===== config.mk =====
export PLATFORM = asap7
export DESIGN_NAME = rgb_pwm_ctrl
export DESIGN_NICKNAME = d
export VERILOG_FILES = /design/src/rtl/rgb_pwm_pkg.sv /design/src/rtl/rgb_pwm_channel.sv /design/src/rtl/rgb_pwm_ctrl.sv
export SDC_FILE = /design/constraint.sdc
export NUM_CORES = 1
export LEC_CHECK = 0
export BUFFER_PORTS_ARGS = -buffer_cell BUFx4_ASAP7_75t_R
export CAP_MARGIN = 20
export CORE_ASPECT_RATIO = 1.2
export CORE_UTILIZATION = 40
export CORNER = TC
export DETAILED_ROUTE_END_ITERATION = 8
export SYNTH_ARGS = -nofsm -noshare
export SYNTH_HDL_FRONTEND = slang
export SYNTH_HIERARCHICAL = 1
export SYNTH_MINIMUM_KEEP_SIZE = 0
export SYNTH_SLANG_ARGS = --single-unit

===== constraint.sdc =====
# times in ps, capacitances in fF
create_clock -name clk_48mhz -period 620 [get_ports clk_48mhz]
set_input_delay 62 -clock clk_48mhz [delete_from_list [all_inputs] [get_ports clk_48mhz]]
set_output_delay 62 -clock clk_48mhz [all_outputs]
set_load 1 [all_outputs]

===== src/rtl/rgb_pwm_pkg.sv =====
// rtl/rgb_pwm_pkg.sv - shared types for the RGB LED PWM controller
package rgb_pwm_pkg;

   localparam int MAX_CHAN_W = 3;
   localparam int MAX_PWM_W  = 16;

   typedef enum logic [1:0] {
      MODE_OFF     = 2'd0,
      MODE_STATIC  = 2'd1,
      MODE_BLINK   = 2'd2,
      MODE_BREATHE = 2'd3
   } led_mode_t;

   typedef struct packed {
      logic [MAX_CHAN_W-1:0] chan;
      led_mode_t             mode;
      logic [MAX_PWM_W-1:0]  level;
   } pending_cfg_t;

endpackage


===== src/rtl/rgb_pwm_channel.sv =====
// rtl/rgb_pwm_channel.sv - one PWM channel: mode state, frame-rate effects, duty compare
module rgb_pwm_channel
   import rgb_pwm_pkg::*;
#(
   parameter int W              = 8,
   parameter int BLINK_FRAMES   = 250,
   parameter int BREATHE_FRAMES = 2
) (
   input  logic         clk_48mhz,
   input  logic         reset_n,
   input  logic         fb_i,
   input  logic         apply_i,
   input  led_mode_t    mode_i,
   input  logic [W-1:0] level_i,
   input  logic [W-1:0] pwm_cnt_i,
   output logic         pwm_o
);

   localparam int DIV_MAX = (BLINK_FRAMES > BREATHE_FRAMES) ? BLINK_FRAMES : BREATHE_FRAMES;
   localparam int DIV_W   = (DIV_MAX > 1) ? $clog2(DIV_MAX + 1) : 1;

   led_mode_t        mode_q, mode_d;
   logic [W-1:0]     level_q, level_d;
   logic [W-1:0]     ramp_q, ramp_d;
   logic             dir_q, dir_d;
   logic             blink_q, blink_d;
   logic [DIV_W-1:0] div_q, div_d;
   logic [W-1:0]     duty_q, duty_d;
   logic             pwm_q;
   logic             frame_evt;
   logic             blink_now;

   always_comb begin
      mode_d    = mode_q;
      level_d   = level_q;
      ramp_d    = ramp_q;
      dir_d     = dir_q;
      blink_d   = blink_q;
      div_d     = div_q;
      duty_d    = duty_q;
      frame_evt = 1'b0;
      blink_now = blink_q;
      if (fb_i) begin
         if (apply_i) begin
            mode_d  = mode_i;
            level_d = level_i;
            ramp_d  = '0;
            dir_d   = 1'b0;
            blink_d = 1'b1;
            div_d   = '0;
         end
         // Blink duty follows the half-period this frame belongs to, before any toggle.
         blink_now = blink_d;
         frame_evt = (div_d == ((mode_d == MODE_BLINK) ? DIV_W'(BLINK_FRAMES - 1)
                                                       : DIV_W'(BREATHE_FRAMES - 1)));
         div_d = frame_evt ? '0 : div_d + DIV_W'(1);
         if (mode_d == MODE_BLINK && frame_evt)
            blink_d = ~blink_d;
         if (mode_d == MODE_BREATHE) begin
            if (level_d == '0) begin
               ramp_d = '0;
               dir_d  = 1'b0;
            end else if (frame_evt) begin
               if (!dir_d) begin
                  ramp_d = ramp_d + W'(1);
                  if (ramp_d == level_d) dir_d = 1'b1;
               end else begin
                  ramp_d = ramp_d - W'(1);
                  if (ramp_d == '0) dir_d = 1'b0;
               end
            end
         end
         case (mode_d)
            MODE_OFF:    duty_d = '0;
            MODE_STATIC: duty_d = level_d;
            MODE_BLINK:  duty_d = blink_now ? level_d : '0;
            default:     duty_d = ramp_d;
         endcase
      end
   end

   always_ff @(posedge clk_48mhz or negedge reset_n) begin
      if (!reset_n) begin
         mode_q  <= MODE_OFF;
         level_q <= '0;
         ramp_q  <= '0;
         dir_q   <= 1'b0;
         blink_q <= 1'b1;
         div_q   <= '0;
         duty_q  <= '0;
         pwm_q   <= 1'b0;
      end else begin
         mode_q  <= mode_d;
         level_q <= level_d;
         ramp_q  <= ramp_d;
         dir_q   <= dir_d;
         blink_q <= blink_d;
         div_q   <= div_d;
         duty_q  <= duty_d;
         pwm_q   <= (duty_q == '1) | (pwm_cnt_i < duty_q);
      end
   end

   assign pwm_o = pwm_q;

endmodule


===== src/rtl/rgb_pwm_ctrl.sv =====
// rtl/rgb_pwm_ctrl.sv - multi-channel LED PWM controller: prescaler, frame counter, config slot
module rgb_pwm_ctrl
   import rgb_pwm_pkg::*;
#(
   parameter int CHANNELS       = 3,
   parameter int PWM_WIDTH      = 8,
   parameter int PRESCALE       = 188,
   parameter int BLINK_FRAMES   = 250,
   parameter int BREATHE_FRAMES = 2,
   localparam int CHAN_W        = (CHANNELS > 1) ? $clog2(CHANNELS) : 1
) (
   input  logic                 clk_48mhz,
   input  logic                 reset_n,
   input  logic                 cfg_valid,
   output logic                 cfg_ready,
   input  logic [CHAN_W-1:0]    cfg_chan,
   input  logic [1:0]           cfg_mode,
   input  logic [PWM_WIDTH-1:0] cfg_level,
   output logic [CHANNELS-1:0]  pwm_out,
   output logic                 frame_tick
);

   localparam int PRE_W = (PRESCALE > 1) ? $clog2(PRESCALE) : 1;

   logic [PRE_W-1:0]     pre_cnt_q;
   logic [PWM_WIDTH-1:0] pwm_cnt_q;
   logic                 pend_valid_q;
   pending_cfg_t         pend_q;
   logic                 frame_tick_q;
   logic                 step;
   logic                 fb;
   logic                 unused_pend_level;

   assign step      = (pre_cnt_q == PRE_W'(PRESCALE - 1));
   assign fb        = step && (pwm_cnt_q == '1);
   assign cfg_ready = ~pend_valid_q;

   always_ff @(posedge clk_48mhz or negedge reset_n) begin
      if (!reset_n) begin
         pre_cnt_q    <= '0;
         pwm_cnt_q    <= '0;
         pend_valid_q <= 1'b0;
         pend_q       <= '0;
         frame_tick_q <= 1'b0;
      end else begin
         pre_cnt_q    <= step ? '0 : pre_cnt_q + PRE_W'(1);
         if (step) pwm_cnt_q <= pwm_cnt_q + PWM_WIDTH'(1);
         frame_tick_q <= fb;
         // Slot is empty when a transfer happens, so accept and apply never collide.
         if (cfg_valid && !pend_valid_q) begin
            pend_valid_q <= 1'b1;
            pend_q.chan  <= MAX_CHAN_W'(cfg_chan);
            pend_q.mode  <= led_mode_t'(cfg_mode);
            pend_q.level <= MAX_PWM_W'(cfg_level);
         end else if (fb) begin
            pend_valid_q <= 1'b0;
         end
      end
   end

   assign unused_pend_level = ^pend_q.level;

   for (genvar i = 0; i < CHANNELS; i++) begin : g_chan
      rgb_pwm_channel #(
         .W              (PWM_WIDTH),
         .BLINK_FRAMES   (BLINK_FRAMES),
         .BREATHE_FRAMES (BREATHE_FRAMES)
      ) u_chan (
         .clk_48mhz (clk_48mhz),
         .reset_n   (reset_n),
         .fb_i      (fb),
         .apply_i   (pend_valid_q && (pend_q.chan == MAX_CHAN_W'(i))),
         .mode_i    (pend_q.mode),
         .level_i   (pend_q.level[PWM_WIDTH-1:0]),
         .pwm_cnt_i (pwm_cnt_q),
         .pwm_o     (pwm_out[i])
      );
   end

   assign frame_tick = frame_tick_q;

endmodule


==> impl_results.md, run 1 <==
- Remaining design rule violation count: 0
- Sw Pwr: 0.000187 W
- Via count of the first global-routing pass: 9542
- Shortest clock period the worst path allows after layout: 522 ps
- Outcome: completed
- CTS root buffer: BUFx8_ASAP7_75t_R
- CTS H-tree lvls: 4
- Y dimension of the die: 23.4 µm
- Relative area change from synthesis to final layout: 7.48%
- Leakage component of the power: 141 nW
- Proportion of power drawn by the clock network: 0.569
- Horiz. Die Dim: 19.9 µm
- Post-synthesis average cell area: 0.137 µm²
- Starting utilization of the core area: 0.402
- Crit. End Element: flip-flop
- Power density normalized to cell area: 3500 mW/mm²
- Post-route antenna net violation count: 0
- Die footprint: 465 µm²
- Total negative slack for setup checks: 0 ps
- Number of instances in the synthesized netlist: 1120
- Pin count of the biggest net entering global routing: 80
- Clock tree buffer depth: 2
- Clock Sinks: 141
- Maximum fanout count along the critical path: 37
- # placed instances: 1374
- Cells on worst reg2reg path: 8
- Portion of the post-synthesis area used by sequential elements: 0.349
- Number of vias after detailed routing: 11000
- Critical register-to-register path endpoint: g_chan[1].u_chan/div_q[2]$_DFFE_PN0P_
- Switching power share of the total: 0.325
- Total number of placement rows: 79
- Via density per instance: 7.80
- First-pass GRT wire length: 5080 µm
- Worst vdd rail ir drop: 1.99 mV
- Portion of the clock cycle consumed by the worst path in the final layout: 0.842
- FF+latch count, synth: 141
- Logic pwr share: 0.156
- Routability cong.: 0.553
- Inserted Clock Buffers: 17
- Post-layout util: 0.432
- Reg2Reg Launch Point: pre_cnt_q[1]$_DFF_PN0_
- Number of hold buffers added after cts: 0
- TritonRoute pass-1 iters: 4
- Post-synthesis cell type count: 46
- Clock tree from TritonCTS: done
- Post-synthesis async set-or-reset flop share: 1.00
- Remaining Overflow, GRT: 0
- Clk_skew: 11.1 ps
- Internal reg-to-reg setup slack: 98 ps
- Top-Level Pins: 20
- Ys flop type: DFFASRHQNx1_ASAP7_75t_R
- Flop pwr share: 0.275
- Internal power contribution: 0.000388 W
- Share of cells above drive strength 1: 0.233
- Clock insertion delay at the later pin of the skew report: 84 ps
- CP arrival: 594 ps
- Detailed Place HPWL: 2330 µm
- # nets final: 1250
- Final hold violation count: 0
- Overall routed net length: 3270 µm
- Number of violations reported at the end of detailed-routing iteration 0: 260
- Startpoint-to-endpoint class of the critical path: reg -> reg
- Fmax: 1.92 GHz
- Data required, critical path: 692 ps
- Clock-pin slew on the worst setup and hold paths: 13 ps
- # Max-Cap Violations: 0
- RSZ-0062 raised after global routing: false
- Worst slew pin tran: 206 ps
- Final standard cell count with taps included and fillers excluded: 1405
- Total of endpoints with negative setup slack in the final report: 0
- Std-Cell Core Area: 380 µm²
- Number of gates resized after CTS: 0
- Path type of the worst min-delay path: in -> async
- CP Launch Type: flip-flop
- YS warnings: 35
- Port Buf Inserts: 19
- Setup Buffers After CTS: 0
- Post-synth design cell area: 153 µm²
- Final Max Slew Viols: 0
- DR WL/cell: 2.33 µm
- Global routing usage summed across all routing layers: 0.0856
- Diode count: 0
- Worst-case headroom to the max-slew limit: 0.358
-- worst max-delay path by stage --
stage	startpoint	to	cells after the start
6_report	pre_cnt_q[1]$_DFF_PN0_	g_chan[1].u_chan/div_q[2]$_DFFE_PN0P_	8
3_3_place_gp	pre_cnt_q[1]$_DFF_PN0_	g_chan[1].u_chan/div_q[2]$_DFFE_PN0P_	8
4_1_cts	pre_cnt_q[0]$_DFF_PN0_	g_chan[2].u_chan/duty_q[2]$_DFFE_PN0P_	8
3_5_place_dp	pre_cnt_q[0]$_DFF_PN0_	g_chan[1].u_chan/div_q[2]$_DFFE_PN0P_	8
2_1_floorplan	pend_valid_q$_DFFE_PN0P_	g_chan[0].u_chan/dir_q$_DFFE_PN0P_	12
5_1_grt	pre_cnt_q[0]$_DFF_PN0_	g_chan[2].u_chan/level_q[6]$_DFFE_PN0P_	8
-- cell type report --
class                           instances  area (µm²)
Fill cell                            1894         216
Tap cell                              158        4.61
Timing Repair Buffer                   35        3.69
Inverter                              106        4.77
Tie cell                              141        6.17
Clock buffer                           21        5.80
Clock inverter                         10       0.802
Multi-Input combinational cell        793        85.1
Sequential cell                       141        53.5
-- metal layers --
layer | wire length [µm] | share of wire | GRT usage
M2 | 1320 | 0.40 | 0.207
M3 | 1700 | 0.52 | 0.178
M4 | 215 | 0.066 | 0.0153
M5 | 42 | 0.013 | 0.0172
M6 | 0 | 0 | 0
M7 | 0 | 0 | 0
-- worst max-delay path: stages (launching register included) --
cell and delay, ps:
DFFASRHQNx1_ASAP7_75t_R 74, OR5x1_ASAP7_75t_R 62, OR4x1_ASAP7_75t_R 48, OR5x1_ASAP7_75t_R 63, NOR2x1_ASAP7_75t_R 63, BUFx3_ASAP7_75t_R 74, NAND2x1_ASAP7_75t_R 42, OA211x2_ASAP7_75t_R 51
AO21x1_ASAP7_75t_R 22
-- layout by cell type (no fill, tap or decap), types with 6 or more instances in the layout --
cell type and n:
OAI21x1_ASAP7_75t_R 28, OA211x2_ASAP7_75t_R 21, XNOR2x1_ASAP7_75t_R 6, XNOR2x2_ASAP7_75t_R 36
INVx1_ASAP7_75t_R 103, TIEHIx1_ASAP7_75t_R 141, OR2x2_ASAP7_75t_R 27, OR5x1_ASAP7_75t_R 17
AO21x1_ASAP7_75t_R 124, INVx4_ASAP7_75t_R 6, AO221x1_ASAP7_75t_R 15, AND2x2_ASAP7_75t_R 30
AO22x1_ASAP7_75t_R 6, NOR3x1_ASAP7_75t_R 12, NOR2x1_ASAP7_75t_R 60, AND5x1_ASAP7_75t_R 6
INVx3_ASAP7_75t_R 6, MAJx2_ASAP7_75t_R 6, OA21x2_ASAP7_75t_R 57, OR3x1_ASAP7_75t_R 66
AND3x1_ASAP7_75t_R 65, AOI22x1_ASAP7_75t_R 24, NAND2x1_ASAP7_75t_R 46, BUFx4_ASAP7_75t_R 19
DFFASRHQNx1_ASAP7_75t_R 141, OA22x2_ASAP7_75t_R 7, AOI21x1_ASAP7_75t_R 28, BUFx16f_ASAP7_75t_R 16
BUFx3_ASAP7_75t_R 11, XOR2x2_ASAP7_75t_R 10, AND4x1_ASAP7_75t_R 6, OR2x4_ASAP7_75t_R 9
OR4x1_ASAP7_75t_R 47
-- cells in the mapped netlist (7+ instances only) --
cell | instances | area, µm²
DFFASRHQNx1_ASAP7_75t_R | 141 | 53.5
AOI21x1_ASAP7_75t_R | 28 | 3.27
AOI22x1_ASAP7_75t_R | 24 | 3.50
OR2x4_ASAP7_75t_R | 9 | 1.05
OR3x1_ASAP7_75t_R | 66 | 5.77
NOR3x1_ASAP7_75t_R | 12 | 1.92
XNOR2x2_ASAP7_75t_R | 36 | 5.77
NOR2x1_ASAP7_75t_R | 60 | 5.25
XOR2x2_ASAP7_75t_R | 10 | 1.60
AO21x1_ASAP7_75t_R | 124 | 10.8
OR2x2_ASAP7_75t_R | 27 | 2.36
NAND2x1_ASAP7_75t_R | 46 | 4.02
BUFx6f_ASAP7_75t_R | 15 | 2.19
OA21x2_ASAP7_75t_R | 57 | 5.82
BUFx2_ASAP7_75t_R | 36 | 2.62
OR4x1_ASAP7_75t_R | 47 | 4.80
AND3x1_ASAP7_75t_R | 65 | 5.69
AO221x1_ASAP7_75t_R | 15 | 2.19
OAI21x1_ASAP7_75t_R | 28 | 3.27
OR5x1_ASAP7_75t_R | 17 | 1.98
OA211x2_ASAP7_75t_R | 21 | 2.45
OA22x2_ASAP7_75t_R | 7 | 1.02
INVx1_ASAP7_75t_R | 103 | 4.51
BUFx8_ASAP7_75t_R | 15 | 2.62
AND2x2_ASAP7_75t_R | 30 | 2.62
-- sequential cells by signal, summed over array words and instances, names as in the netlist, 6 cells and up --
name and count:
g_chan.u_chan/div_q 24, g_chan.u_chan/duty_q 24, g_chan.u_chan/level_q 24, g_chan.u_chan/mode_q 6
g_chan.u_chan/ramp_q 24, pend_q 12, pre_cnt_q 8, pwm_cnt_q 8
-- power by group through the flow --
stage / Clock (W) / Sequential, W / Combinational, W
2_1_floorplan: 0 / 0.000161 / 0.0000806
3_3_place_gp: 0 / 0.000161 / 0.0000891
3_5_place_dp: 0 / 0.000161 / 0.0000893
4_1_cts: 0.000331 / 0.000158 / 0.0000894
5_1_grt: 0.000340 / 0.000158 / 0.0000940
6_report: 0.000327 / 0.000158 / 0.0000896
-- cells by family after synthesis --
logic type,share of synthesized area
and+or+nand+nor,0.254
AOI/OAI and AO/OA,0.239
buffers and inverters,0.0929
DFF,0.349
xor gates and xnor gates,0.0585
adders and majority gates,0.00515
other,0.00114
-- per-stage QoR --
stage	total power, W	cell area (µm²)	hold slack (ps)	setup slack (ps)
6_report	0.000575	164	12.4	98.0
5_1_grt	0.000591	164	12.0	82.4
4_1_cts	0.000578	164	10.6	103
3_5_place_dp	0.000250	158	60.3	108
3_3_place_gp	0.000250	158	58.7	115
2_1_floorplan	0.000241	159	35.3	192
No activity file was read; power rests on OpenSTA's default activity.
==> run 2: changes to the inputs <==
- clock period: 620 -> 515 ps (I/O delays scaled with it)
==> run 2 against run 1 <==
Against the previous run: first-iteration DRC count grew 18%; sequential power up 20%; flip-flop and latch count did not move; critical path type unchanged.
==> impl_results.md, run 2 (synthesis results as in run 1) <==
- Via density per instance: 7.66
- Post-layout util: 0.437
- Relative area change from synthesis to final layout: 8.48%
- Share of cells above drive strength 1: 0.239
- Clock tree buffer depth: 2
- CP arrival: 541 ps
- Number of violations reported at the end of detailed-routing iteration 0: 308
- RSZ-0062 raised after global routing: false
- Number of gates resized after CTS: 0
- Std-Cell Core Area: 380 µm²
- Power density normalized to cell area: 4340 mW/mm²
- Diode count: 0
- Total of endpoints with negative setup slack in the final report: 0
- Data required, critical path: 584 ps
- Top-Level Pins: 20
- Cell occurring most often along the worst timing path: OR5x1_ASAP7_75t_R
- Worst slew pin tran: 151 ps
- Portion of the clock cycle consumed by the worst path in the final layout: 0.916
- Die footprint: 465 µm²
- Post-layout instance area: 166 µm²
- # placed instances: 1383
- Most frequent cells in the layout: 141 x DFFASRHQNx1_ASAP7_75t_R, 141 x TIEHIx1_ASAP7_75t_R, 124 x AO21x1_ASAP7_75t_R, 103 x INVx1_ASAP7_75t_R, 66 x OR3x1_ASAP7_75t_R
- Outcome: completed
- Filler cell count in the final layout: 1896
- Global routing usage summed across all routing layers: 0.0864
- Y dimension of the die: 23.4 µm
- Area after detailed placement: 159 µm²
- Family of cells with the greatest summed delay on the critical path: simple AND/OR/NAND/NOR gates
- Buffers plus inverters on the worst setup path: 1
- Total negative slack for setup checks: 0 ps
- Reg2Reg Launch Point: pre_cnt_q[0]$_DFF_PN0_
- Setup Buffers After CTS: 0
- DR WL/cell: 2.33 µm
- Horiz. Die Dim: 19.9 µm
- TritonRoute pass-1 iters: 4
- Via count of the first global-routing pass: 9554
- Number of vias after detailed routing: 10900
- CP Launch Type: flip-flop
- First-pass GRT wire length: 5130 µm
- Final standard cell count with taps included and fillers excluded: 1416
- Remaining Overflow, GRT: 0
- Startpoint-to-endpoint class of the critical path: reg -> reg
- Detailed Place HPWL: 2380 µm
- Routability cong.: 0.576
- Clock Sinks: 141
- Final Max Slew Viols: 0
- Crit-path max cell delay: 79 ps
- Cell with the largest stage delay on the worst path: DFFASRHQNx1_ASAP7_75t_R
- CTS root buffer: BUFx8_ASAP7_75t_R
- Remaining design rule violation count: 0
- Inserted Clock Buffers: 17
- Worst vdd rail ir drop: 2.70 mV
- Post-route antenna net violation count: 0
- Maximum fanout count along the critical path: 56
- Clock insertion delay at the later pin of the skew report: 80 ps
- Fmax: 2.12 GHz
- Final hold violation count: 0
- CTS H-tree lvls: 4
- Pin count of the biggest net entering global routing: 57
- Overall routed net length: 3300 µm
- Total number of placement rows: 79
- Path type of the worst min-delay path: in -> async
- # nets final: 1262
- Port Buf Inserts: 19
- Worst-case headroom to the max-slew limit: 0.529
- Starting utilization of the core area: 0.402
- Leakage component of the power: 143 nW
- Clk_skew: 6.73 ps
- Crit. End Element: flip-flop
- # Max-Cap Violations: 0
- Crit-path cells: OR5x1 -> OR4x1 -> OR5x1 -> NOR2x1 -> BUFx6f -> NAND2x1 -> OA211x2 -> AO21x1
- Clock tree from TritonCTS: done
- Clock-pin slew on the worst setup and hold paths: 12 ps
- Shortest clock period the worst path allows after layout: 472 ps
- Critical path launch point: pre_cnt_q[0]$_DFF_PN0_
## run 2: changes by cell type in the layout (fill, tap and decap cells not counted)
cell                change
BUFx2_ASAP7_75t_R       +1
BUFx8_ASAP7_75t_R       +1
BUFx6f_ASAP7_75t_R      +3
BUFx3_ASAP7_75t_R       +7
INVx3_ASAP7_75t_R       -4
INVx5_ASAP7_75t_R       +2
BUFx10_ASAP7_75t_R      +2
INVx4_ASAP7_75t_R       -1
## run 2: report_power, final
part           total (W)  switching, W  internal, W
sequential      0.000190    0.00000146     0.000188
combinational   0.000110     0.0000720    0.0000375
clock           0.000421      0.000152     0.000269
total           0.000721      0.000226     0.000495
## run 2: layout make-up
| class | count | area [µm²] | area share |
|---|---|---|---|
| multi-input combinational | 793 | 85.1 | 0.513 |
| timing repair buffer | 47 | 4.75 | 0.0286 |
| clock inverter | 7 | 0.627 | 0.00378 |
| inverter | 106 | 4.77 | 0.0287 |
| tap | 158 | 4.61 | 0.0278 |
| tie | 141 | 6.17 | 0.0372 |
| sequential | 141 | 53.5 | 0.322 |
| clock buffer | 23 | 6.44 | 0.0388 |
## run 2: worst paths after layout
check                                                         end  slack, ps  depth (start not counted)
min reg2reg                g_chan[1].u_chan/duty_q[1]$_DFFE_PN0P_         59                          1
min in group clk_48mhz                      pend_q[1]$_DFFE_PN0P_         14                          3
min                         g_chan[0].u_chan/div_q[3]$_DFFE_PN0P_          3                          2
max                         g_chan[0].u_chan/div_q[2]$_DFFE_PN0P_         43                          8
max reg2reg                 g_chan[0].u_chan/div_q[2]$_DFFE_PN0P_         43                          8
max in group asynchronous  g_chan[2].u_chan/ramp_q[1]$_DFFE_PN0P_        370                          3
## run 2: metrics by stage
step | setup slack, ps | power [W] | hold WS (ps)
after floorplan | 86.6 | 0.000291 | 24.8
after global placement | 66.3 | 0.000302 | 58.9
after detailed placement | 61.9 | 0.000303 | 59.9
after CTS | 57.6 | 0.000725 | 3.81
after global routing | 33.1 | 0.000743 | 4.21
final | 43.3 | 0.000721 | 2.87
## run 2: metal layers
layer	track usage	part of all wire	vias to the layer above	routed length (µm)
M7	0	0	-	0
M6	0	0	0	0
M5	0.0234	0.022	0	74
M4	0.0147	0.071	44	233
M3	0.178	0.52	514	1710
M2	0.206	0.39	6227	1280
M1	-	-	4065	-
## run 2: what timing repair did
item | CTS | global route
hold buffers | 3 | 0
endpoints found under the setup margin | 0 | 0
hold endpoints to repair | 21 | 0
==> run 3: changes to the inputs <==
- BUFFER_PORTS_ARGS: -buffer_cell BUFx4_ASAP7_75t_R -> default
- DONT_BUFFER_PORTS: default -> 1
==> run 3 against run 2 <==
Against the previous run: critical path depth is the same; utilization fell by 0.17 points; clock power shrank 3%; design area is 0.40% lower; global-route usage rose by 0.076 points; largest cell class unchanged; clock skew up 0.21 ps.
==> impl_results.md, run 3 (synthesis results as in run 1) <==
- Critical path launch point: pre_cnt_q[0]$_DFF_PN0_
- Clk_skew: 6.94 ps
- Final hold violation count: 0
- Data required, critical path: 573 ps
- Final standard cell count with taps included and fillers excluded: 1412
- Via density per instance: 7.79
- CTS root buffer: BUFx8_ASAP7_75t_R
- Std-Cell Core Area: 380 µm²
- Inserted Clock Buffers: 17
- Crit. End Element: flip-flop
- Overall routed net length: 3320 µm
- Share of cells above drive strength 1: 0.237
- Path type of the worst min-delay path: in -> async
- Worst slew pin tran: 296 ps
- Startpoint-to-endpoint class of the critical path: reg -> reg
- CP arrival: 521 ps
- Number of violations reported at the end of detailed-routing iteration 0: 279
- Number of vias after detailed routing: 11000
- Port Buf Inserts: 0
- Y dimension of the die: 23.4 µm
- DR WL/cell: 2.35 µm
- Clock insertion delay at the later pin of the skew report: 80 ps
- Starting utilization of the core area: 0.402
- Total of endpoints with negative setup slack in the final report: 0
- First-pass GRT wire length: 5180 µm
- Final Max Slew Viols: 0
- Remaining Overflow, GRT: 0
- RSZ-0062 raised after global routing: false
- # Max-Cap Violations: 0
- Maximum fanout count along the critical path: 15
- TritonRoute pass-1 iters: 4
- Horiz. Die Dim: 19.9 µm
- # placed instances: 1363
- Final worst-path setup slack: 52.1 ps
- Pin count of the biggest net entering global routing: 142
- Clock tree buffer depth: 2
- Remaining design rule violation count: 0
- Overall power consumption: 0.000707 W
- Portion of the clock cycle consumed by the worst path in the final layout: 0.899
- Fmax: 2.16 GHz
- Post-route antenna net violation count: 0
- Via count of the first global-routing pass: 9716
- Setup Buffers After CTS: 0
- Setup slack after placement: 61.8 ps
- Outcome: completed
- Global routing usage summed across all routing layers: 0.0872
- Worst vdd rail ir drop: 2.80 mV
- Worst-case headroom to the max-slew limit: 0.0743
- Relative area change from synthesis to final layout: 8.06%
- Total negative slack for setup checks: 0 ps
- Top-Level Pins: 20
- Power density normalized to cell area: 4280 mW/mm²
- CP Launch Type: flip-flop
- Reg2Reg Launch Point: pre_cnt_q[0]$_DFF_PN0_
- Leakage component of the power: 141 nW
- Most frequent cells in the layout: 141 x DFFASRHQNx1_ASAP7_75t_R, 141 x TIEHIx1_ASAP7_75t_R, 124 x AO21x1_ASAP7_75t_R, 103 x INVx1_ASAP7_75t_R, 66 x OR3x1_ASAP7_75t_R
- Detailed Place HPWL: 2370 µm
- Die footprint: 465 µm²
- Total number of placement rows: 79
- Shortest clock period the worst path allows after layout: 463 ps
- CTS H-tree lvls: 4
- Clock tree from TritonCTS: done
- Fin Hold WS: 7.15 ps
- Clock-pin slew on the worst setup and hold paths: 13 ps
- Routability cong.: 0.558
- Diode count: 0
- Clock Sinks: 141
- # nets final: 1256
run 3: changes by cell type in the layout (fill, tap and decap cells not counted):
cell / before / now
BUFx4_ASAP7_75t_R: 19 / 0
BUFx2_ASAP7_75t_R: 3 / 16
BUFx10_ASAP7_75t_R: 3 / 0
CKINVDCx5p33_ASAP7_75t_R: 0 / 3
BUFx6f_ASAP7_75t_R: 7 / 5
INVx3_ASAP7_75t_R: 2 / 4
BUFx3_ASAP7_75t_R: 18 / 19
BUFx8_ASAP7_75t_R: 4 / 3
INVx5_ASAP7_75t_R: 3 / 4
INVx6_ASAP7_75t_R: 0 / 1
run 3: worst paths after layout:
path                                                           end  slack (ps)  depth (start not counted)
setup / recovery           g_chan[0].u_chan/level_q[6]$_DFFE_PN0P_          52                          8
hold / removal               g_chan[0].u_chan/div_q[3]$_DFFE_PN0P_           7                          2
setup reg to reg           g_chan[0].u_chan/level_q[6]$_DFFE_PN0P_          52                          8
hold reg to reg             g_chan[1].u_chan/duty_q[1]$_DFFE_PN0P_          60                          1
max in group asynchronous     g_chan[2].u_chan/blink_q$_DFFE_PN1P_         395                          2
min in group clk_48mhz                      pend_q[16]$_DFFE_PN0P_           8                          3
run 3: repair_timing:
| item | 4_1_cts | 5_1_grt |
|---|---|---|
| endpoints found under the setup margin | 0 | 0 |
| hold endpoints to repair | 154 | 0 |
| hold buffers | 17 | 0 |
run 3: layout make-up:
| class | count | area, µm² |
|---|---|---|
| fillers | 1882 | 215 |
| flip-flops and latches | 141 | 53.5 |
| clock inverters | 14 | 1.95 |
| tie cells | 141 | 6.17 |
| repair buffers | 41 | 3.73 |
| inverters | 106 | 4.77 |
| well taps | 158 | 4.61 |
| clock buffers | 18 | 5.48 |
| multi-input cells | 793 | 85.1 |
run 3: through the flow:
| stage | area (µm²) | utilization |
|---|---|---|
| finish | 165 | 0.435 |
| detailed placement | 156 | 0.412 |
| global placement | 156 | 0.412 |
| CTS | 165 | 0.435 |
| global route | 165 | 0.435 |
| floorplan | 159 | - |
run 3: power breakdown:
part	internal (W)	switching [W]
clock network	0.000240	0.000166
registers	0.000188	0.00000150
logic	0.0000373	0.0000731
total	0.000466	0.000241
run 3: metal layers:
layer	routed length, µm	GRT usage	share of wire	vias up
M3	1750	0.184	0.53	551
M6	0	0	0	0
M7	0	0	0	-
M2	1260	0.204	0.38	6335
M1	-	-	-	4059
M5	56	0.0185	0.017	0
M4	251	0.0168	0.076	54
run 3: critical path, cell delays in order, from the launching register on:
cell                     delay, ps
DFFASRHQNx1_ASAP7_75t_R         79
OR5x1_ASAP7_75t_R               58
OR4x1_ASAP7_75t_R               48
OR5x1_ASAP7_75t_R               62
NOR2x1_ASAP7_75t_R              40
INVx1_ASAP7_75t_R               52
BUFx3_ASAP7_75t_R               54
NAND2x1_ASAP7_75t_R             19
OA21x2_ASAP7_75t_R              24
